--- config.mk ---
export PLATFORM = asap7
export DESIGN_NAME = cpx_energy_det
export DESIGN_NICKNAME = d
export VERILOG_FILES = /design/src/rtl/cpx_det_pkg.sv /design/src/rtl/cpx_mag2.sv /design/src/rtl/cpx_energy_det.sv
export SDC_FILE = /design/constraint.sdc
export NUM_CORES = 2
export LEC_CHECK = 0
export BUFFER_PORTS_ARGS = -buffer_cell BUFx2_ASAP7_75t_R
export CORE_ASPECT_RATIO = 0.7
export CORE_MARGIN = 0.75
export CORE_UTILIZATION = 57
export CORNER = BC
export DETAILED_ROUTE_END_ITERATION = 12
export PLACE_DENSITY = 0.77
export RECOVER_POWER = 50
export SLEW_MARGIN = 20
export SYNTH_ARGS = -nofsm -noshare
export SYNTH_HDL_FRONTEND = slang
export SYNTH_SLANG_ARGS = --single-unit
--- constraint.sdc ---
# times in ps, capacitances in fF
create_clock -name clk -period 960 [get_ports clk]
set_clock_uncertainty 10 [all_clocks]
set_input_delay 192 -clock clk [delete_from_list [all_inputs] [get_ports clk]]
set_output_delay 192 -clock clk [all_outputs]
set_load 1 [all_outputs]
--- src/rtl/cpx_det_pkg.sv ---
// Shared widths, sum-width helper and detector state encoding for the
// complex energy detector.
package cpx_det_pkg;

  localparam int SAMP_W = 13;
  localparam int MAG_W  = 26;

  function automatic int sum_w(input int log2_win);
    return MAG_W + log2_win;
  endfunction

  typedef enum logic [1:0] {
    ST_FILL    = 2'd0,
    ST_SEARCH  = 2'd1,
    ST_ABOVE   = 2'd2,
    ST_HOLDOFF = 2'd3
  } det_state_t;

endpackage

--- src/rtl/cpx_mag2.sv ---
// Stage 1: registered squared magnitude of a complex sample, tagged with
// its sample index and a one-cycle valid.
module cpx_mag2
  import cpx_det_pkg::*;
#(
  parameter int CNT_W = 16
) (
  input  logic                     clk,
  input  logic                     reset,
  input  logic                     data_rdy,
  input  logic signed [SAMP_W-1:0] re,
  input  logic signed [SAMP_W-1:0] im,
  output logic [MAG_W-1:0]         mag2,
  output logic                     mag2_valid,
  output logic [CNT_W-1:0]         mag2_idx
);

  logic [CNT_W-1:0]        idx;
  logic signed [MAG_W-1:0] re_x, im_x, re_sq, im_sq;

  // Sign-extend first so the squares are formed at full product width.
  assign re_x  = MAG_W'(re);
  assign im_x  = MAG_W'(im);
  assign re_sq = re_x * re_x;
  assign im_sq = im_x * im_x;

  always_ff @(posedge clk) begin
    if (reset) begin
      mag2       <= '0;
      mag2_valid <= 1'b0;
      mag2_idx   <= '0;
      idx        <= '0;
    end else begin
      mag2_valid <= data_rdy;
      if (data_rdy) begin
        mag2     <= $unsigned(re_sq) + $unsigned(im_sq);
        mag2_idx <= idx;
        idx      <= idx + CNT_W'(1);
      end
    end
  end

endmodule

--- src/rtl/cpx_energy_det.sv ---
// Sliding-window energy detector with hysteresis and holdoff; flags ping
// arrival and timestamps it with the triggering sample index.
module cpx_energy_det
  import cpx_det_pkg::*;
#(
  parameter int LOG2_WIN = 4,
  parameter int HOLDOFF  = 8,
  parameter int CNT_W    = 16,
  localparam int SUM_W   = sum_w(LOG2_WIN)
) (
  input  logic                     clk,
  input  logic                     reset,
  input  logic                     data_rdy,
  input  logic signed [SAMP_W-1:0] re,
  input  logic signed [SAMP_W-1:0] im,
  input  logic [SUM_W-1:0]         thr_hi,
  input  logic [SUM_W-1:0]         thr_lo,
  output logic [SUM_W-1:0]         pwr,
  output logic                     pwr_valid,
  output logic                     det,
  output logic [CNT_W-1:0]         det_time,
  output logic                     active
);

  localparam int WIN  = 1 << LOG2_WIN;
  localparam int HC_W = (HOLDOFF > 0) ? $clog2(HOLDOFF + 1) : 1;

  logic [MAG_W-1:0]    mag2;
  logic                m_valid;
  logic [CNT_W-1:0]    m_idx;
  logic [MAG_W-1:0]    win_mem [WIN];
  logic [LOG2_WIN-1:0] wptr;
  logic [SUM_W-1:0]    sum, sum_next;
  logic [LOG2_WIN:0]   fill_cnt;
  logic                full_now;
  logic [HC_W-1:0]     hcnt;
  det_state_t          state;

  cpx_mag2 #(.CNT_W(CNT_W)) u_mag2 (
    .clk        (clk),
    .reset      (reset),
    .data_rdy   (data_rdy),
    .re         (re),
    .im         (im),
    .mag2       (mag2),
    .mag2_valid (m_valid),
    .mag2_idx   (m_idx)
  );

  assign sum_next = sum + SUM_W'(mag2) - SUM_W'(win_mem[wptr]);
  // True for the update that completes the window and every one after.
  assign full_now = (fill_cnt >= (LOG2_WIN + 1)'(WIN - 1));
  assign active   = (state == ST_ABOVE) || (state == ST_HOLDOFF);

  always_ff @(posedge clk) begin
    if (reset) begin
      pwr       <= '0;
      pwr_valid <= 1'b0;
      det       <= 1'b0;
      det_time  <= '0;
      sum       <= '0;
      wptr      <= '0;
      fill_cnt  <= '0;
      hcnt      <= '0;
      state     <= ST_FILL;
      for (int unsigned i = 0; i < WIN; i++) win_mem[i] <= '0;
    end else begin
      pwr_valid <= 1'b0;
      det       <= 1'b0;
      if (m_valid) begin
        sum           <= sum_next;
        pwr           <= sum_next;
        win_mem[wptr] <= mag2;
        wptr          <= wptr + LOG2_WIN'(1);
        pwr_valid     <= full_now;
        if (!fill_cnt[LOG2_WIN]) fill_cnt <= fill_cnt + (LOG2_WIN + 1)'(1);
        // The sample that fills the window is judged as if already searching.
        case (state)
          ST_FILL, ST_SEARCH: begin
            if (state == ST_SEARCH || full_now) begin
              if (sum_next >= thr_hi) begin
                state    <= ST_ABOVE;
                det      <= 1'b1;
                det_time <= m_idx;
              end else begin
                state <= ST_SEARCH;
              end
            end
          end
          ST_ABOVE: begin
            if (sum_next <= thr_lo) begin
              state <= ST_HOLDOFF;
              hcnt  <= HC_W'(HOLDOFF);
            end
          end
          ST_HOLDOFF: begin
            if (hcnt <= HC_W'(1)) state <= ST_SEARCH;
            else                  hcnt  <= hcnt - HC_W'(1);
          end
          default: state <= ST_FILL;
        endcase
      end
    end
  end

endmodule
Yosys cells after proc, flatten, opt, wreduce, memory -nomap -nowiden
Memory sizes are Yosys's and may differ from the RTL's. A register that Yosys moved wholly into a read port is not among the register bits.
Cells that the tools add are included.

word-level totals
  bits in writable memories = 416
  memories = 1
  output and inout port bits = 49
  bits of input ports = 89
  register bits = 122

memory list
  name     depth  bits a word  read ports  clocked after memory_dff  wr ports  RTL line              RTL
  win_mem  16     26           1           1                         16        cpx_energy_det.sv:31  logic [MAG_W-1:0] win_mem [WIN];

cells by class
  muxes and demuxes = 20
  magnitude comparators = 4
  add/subtract/negate cells = 7
  $mul = 2
  eq/ne operators = 7
  reductions and logical operators = 12
  bitwise logic cells = 4

operators with widths
  operator                                             count
  multiplier 13 x 13 -> 26 bit                         2
  adder 30 x 26 -> 30 bit                              1
  >= comparator 30 bit                                 1
  <= comparator 30 bit                                 1
  subtractor 30 x 26 -> 30 bit                         1
  adder 26 bit                                         1
  two-way mux 26 bit                                   1
  OR reduction 26 bit                                  1
  two-way mux 4 bit                                    5
  adder 16 x 1 -> 16 bit, second input constant        1
  AND reduction 4 bit                                  3
  two-way mux 2 bit                                    4
  one-hot mux 4 bit (2 select lines)                   1
  two-way mux 1 bit                                    7
  one-hot mux 2 bit (3 select lines)                   1
  adder 5 x 1 -> 5 bit, second input constant          1
  >= comparator 5 x 4 -> 1 bit, second input constant  1
  two-way mux 5 bit                                    1
  adder 4 x 1 -> 4 bit, second input constant          1
  equality test 2 bit, second input constant           2
  <= comparator 4 x 1 -> 1 bit, second input constant  1
  != test 2 x 1 -> 1 bit, second input constant        2
  != test 2 bit, second input constant                 2
  inverter 1 bit                                       4
  8 further kinds                                      10

Depth between registers and ports, before layout
  depth in word-level cells = 6
  depth in mapped cells = 33
  depth with buffers taken out = 31

Modules after synthesis
From an unflattened synthesis, not the netlist that was laid out.

unflattened totals
  cell total of the unflattened synthesis = 5,011
  area, all modules = 602.460 um2

by module, submodules not included
  module          seq. area each (um2)  cells an instance  times used  area each (um2)
  cpx_energy_det  140.843               3,313              1           408.400
  cpx_mag2        17.204                1,698              1           194.060

Worst setup path after synthesis
OpenSTA, ideal clock, no wires.

  path kind = input to register
  start point = input port re[2]
  end point = register u_mag2.mag2[25]
  setup time = 15.3 ps
  arrival = 972.7 ps
  required time = 934.7 ps
  stages = 31
  path slack = -37.9 ps
  path through = BUFx2 > BUFx2 > BUFx2 > NAND2x1 > FAx1 > FAx1 > INVx1 > FAx1 > INVx1 > FAx1 > INVx1 > FAx1 > INVx1 > FAx1 > INVx1 > FAx1 > AND2x2 > OR4x1 > OA211x2 > OA21x2 > AO221x1 > AO222x2 > AO22x1 > OA21x2 > MAJx2 > MAJx2 > MAJx2 > AO21x1 > OA211x2 > XNOR2x2 > AO22x1

on the way
  cells in the longest elaborated chain, start to end = 2

ends and longest elaborated chain
  what                          RTL line              RTL
  start: declaration            cpx_energy_det.sv:14  input logic signed [SAMP_W-1:0] re,
  multiplier 13 x 13 -> 26 bit  cpx_mag2.sv:24        assign re_sq = re_x * re_x;
  adder 26 bit                  cpx_mag2.sv:36        mag2 <= $unsigned(re_sq) + $unsigned(im_sq);
  end signal: assignment        cpx_mag2.sv:36
  end: declaration              cpx_mag2.sv:13        output logic [MAG_W-1:0] mag2,

Every way passes these cells.
A chain may end at the register's enable or synchronous reset.

Final worst setup path
  start point = input port re[9]
  end point = register u_mag2.mag2[24]

The elaborated chain is that of the path after synthesis.

==> impl_metrics.json <==
{
  "route.vias.total": 42910,
  "numPortBuffers": 137,
  "ios": 138,
  "worst_ir_drop_vdd_uv": 21960,
  "maxSlewHeadroom_pct": -9.107,
  "cts.sinks": 542,
  "fin_ws_ps": 58.47,
  "initial_utilization_pct": 57.49,
  "power_frac_comb_pct": 81.2,
  "synth_area_um2": 602.6,
  "post-route-util_pct": 58.87,
  "wl_per_cell_um": 2.641,
  "core_um2": 1048,
  "clkSlewWorstSetupHoldPaths_ps": 15,
  "fp-row-count": 100,
  "cts_buffers": 27,
  "cts_setup_buffers": 0,
  "async_flop_share_pct": 0,
  "dr.pass1.iters": 5,
  "ys_seq_elements": 542,
  "die_area_um2": 1159,
  "critPathCaptureType": "flip-flop",
  "drt-initial-drc-count": 1302,
  "layout_commonest_cell": "INVx1",
  "critPathRequiredTime_ps": 1012,
  "violations": "max-capacitance violations, max-slew violations",
  "pwr-share-clk_pct": 6.9,
  "wl_um": 13510,
  "yosysWarnings": 1,
  "mostFrequentLayoutCells": "INVx1, DFFHQNx1, OR3x1",
  "crit_buf_inv": 5,
  "clk_path_buf_depth": 3,
  "cp_max_fo": 8,
  "cp_slowest_cell": "FAx1",
  "htreeDepth": 1,
  "max_stage_delay_ps": 95,
  "post-dp-hpwl_um": 9649,
  "seq_power_share_pct": 11.8,
  "die_height_um": 28.70,
  "grt_util_all_layers_pct": 13.73,
  "p_int_uw": 5174,
  "syn_to_final_growth_pct": 2.407,
  "cts_resized": 0,
  "clkLatencyLatePin_ps": 82,
  "grt_max_degree": 140,
  "setup_viol": 0,
  "syn_area_per_cell_um2": 0.1222,
  "syn_inst": 4932,
  "cts_tree": "done",
  "totalPowerFinal_uw": 9070,
  "crit_type": "input port to flip-flop",
  "period_share_pct": 93.91,
  "synth_nets": 5289,
  "critPathMostFrequentCell": "FAx1",
  "leakagePower_uw": 0.4303,
  "maxCapViolations": 1,
  "holdBufCountCts": 0,
  "overflow": 0,
  "period_minus_slack_ps": 901.5,
  "drive_gt1_share_pct": 31.07,
  "nNetsFinal": 5202,
  "place_ws_ps": -16.13,
  "drv_slew": 100,
  "num-fill-cells": 5221,
  "hold_class": "flip-flop to flip-flop",
  "cts-root-buf": "BUFx8",
  "cp_data_arrival_time_ps": 953,
  "drc": 0,
  "p_switching_uw": 3896,
  "worstMarginPinSlew_ps": 349.1,
  "die_width_um": 40.36,
  "antenna_left": 0,
  "cp-start-kind": "input port",
  "antenna_cells": 0,
  "yosysSeqAreaShare_pct": 26.23,
  "yosys_most_used_dff": "DFFHQNx1",
  "grt_pass1_wl_um": 20630,
  "power_density_nw_per_um2": 14700,
  "fmax_ghz": 1.109,
  "synth_cell_types": 47,
  "status": "finished with violations",
  "gp_congestion": 0.6030,
  "netSwitchingFraction_pct": 42.96,
  "critical-path-top-delay-family": "adder cells",
  "hold_slack_ps": 29.57,
  "hold_violations": 0,
  "vias_per_cell": 8.386,
  "grt_setup_unrepaired": "no",
  "grt_pass1_vias": 38180
}
## power by group through the flow
stage                     Combinational, uW  Clock (uW)  Sequential, uW
final                                  7370         629            1070
after global routing                   7610         651            1080
after CTS                              7340         629            1070
after detailed placement               7310           0            1100
after global placement                 7260           0            1100
after floorplan                        6570           0             990
## synthesized netlist by cell type (3+ instances only)
cell type  number  share of area, %
AOI221x1       19              0.64
AO22x1         12              0.26
OR4x1          20              0.34
AND4x1         28              0.47
OR2x2          79               1.1
AO211x2        10              0.39
NOR3x1          7              0.19
AND2x2        273               4.0
OR3x1         495               7.2
AO32x1         20              0.39
AND3x1        118               1.7
OAI21x1       441               8.5
OA31x2         15              0.54
XOR2x2        114               3.0
DFFHQNx1      542                26
OA221x2         5              0.19
AND5x1          7              0.14
OA211x2       312               6.0
NAND3x1         5              0.13
OA21x2         78               1.3
NAND2x1       373               5.4
AO221x1        16              0.39
BUFx2         355               4.3
BUFx6f          4             0.097
AOI21x1        15              0.29
AO21x1        200               2.9
AOI211x1       13              0.38
OA222x2         3             0.087
MAJx2          89               1.9
XNOR2x2       211               5.6
OR5x1           7              0.14
INVx1         693               5.0
FAx1          268               9.1
NOR2x1         59              0.86
OA22x2          9              0.22
## logic make-up after synthesis
group	synth area share, %
buffers and inverters	9.508
AOI/OAI and AO/OA	22.87
adders and majority gates	11.02
xor gates and xnor gates	8.678
DFF	26.23
and+or+nand+nor	21.71
## flip-flops by register name (all words and copies together) (netlist names), named ones only
register           cells
state                  2
hcnt                   4
fill_cnt               5
det                    1
u_mag2.mag2_valid      1
win_mem              416
u_mag2.mag2_idx       16
u_mag2.mag2           26
wptr                   4
sum                   30
u_mag2.idx            16
det_time              16
pwr_valid              1
## worst paths after layout
check | to | slack, ps | start | cells after the start
max reg2reg | det_time[15]$_SDFFE_PP0P_ | 67 | flip-flop | 21
max | u_mag2.mag2[24]$_SDFFE_PP0P_ | 58 | re[9] | 29
min reg2reg | hcnt[3]$_SDFFE_PP0P_ | 30 | hcnt[3]$_SDFFE_PP0P_ | 1
min | hcnt[3]$_SDFFE_PP0P_ | 30 | hcnt[3]$_SDFFE_PP0P_ | 1
## routing by layer
| layer | vias up | global-route usage (%) | wire length, um |
|---|---|---|---|
| M5 | 6 | 1.530 | 232 |
| M3 | 3229 | 26.95 | 6424 |
| M6 | 0 | 0 | 4 |
| M7 | - | 0 | 0 |
| M1 | 15600 | - | - |
| M4 | 250 | 3.332 | 1914 |
| M2 | 23820 | 35.24 | 4936 |
## per-stage QoR
step                      instances  setup TNS [ps]  instance area, um2
after floorplan                4932          -2.987               604.6
after global routing           5117               0               617.1
after global placement         5045          -9.335               602.1
after CTS                      5095               0               613.7
final                          5117               0               617.1
after detailed placement       5045          -29.54               602.1
## final cells by class
type / instances / area [um2] / share of cell area (%)
well taps: 251 / 7.319 / 1.186
flip-flops and latches: 542 / 158.1 / 25.62
repair buffers: 246 / 22.07 / 3.577
multi-input cells: 3334 / 387.5 / 62.79
clock inverters: 10 / 1.341 / 0.2174
inverters: 694 / 30.43 / 4.931
clock buffers: 40 / 10.35 / 1.677
Note: power is estimated with default switching activity, not from simulation.
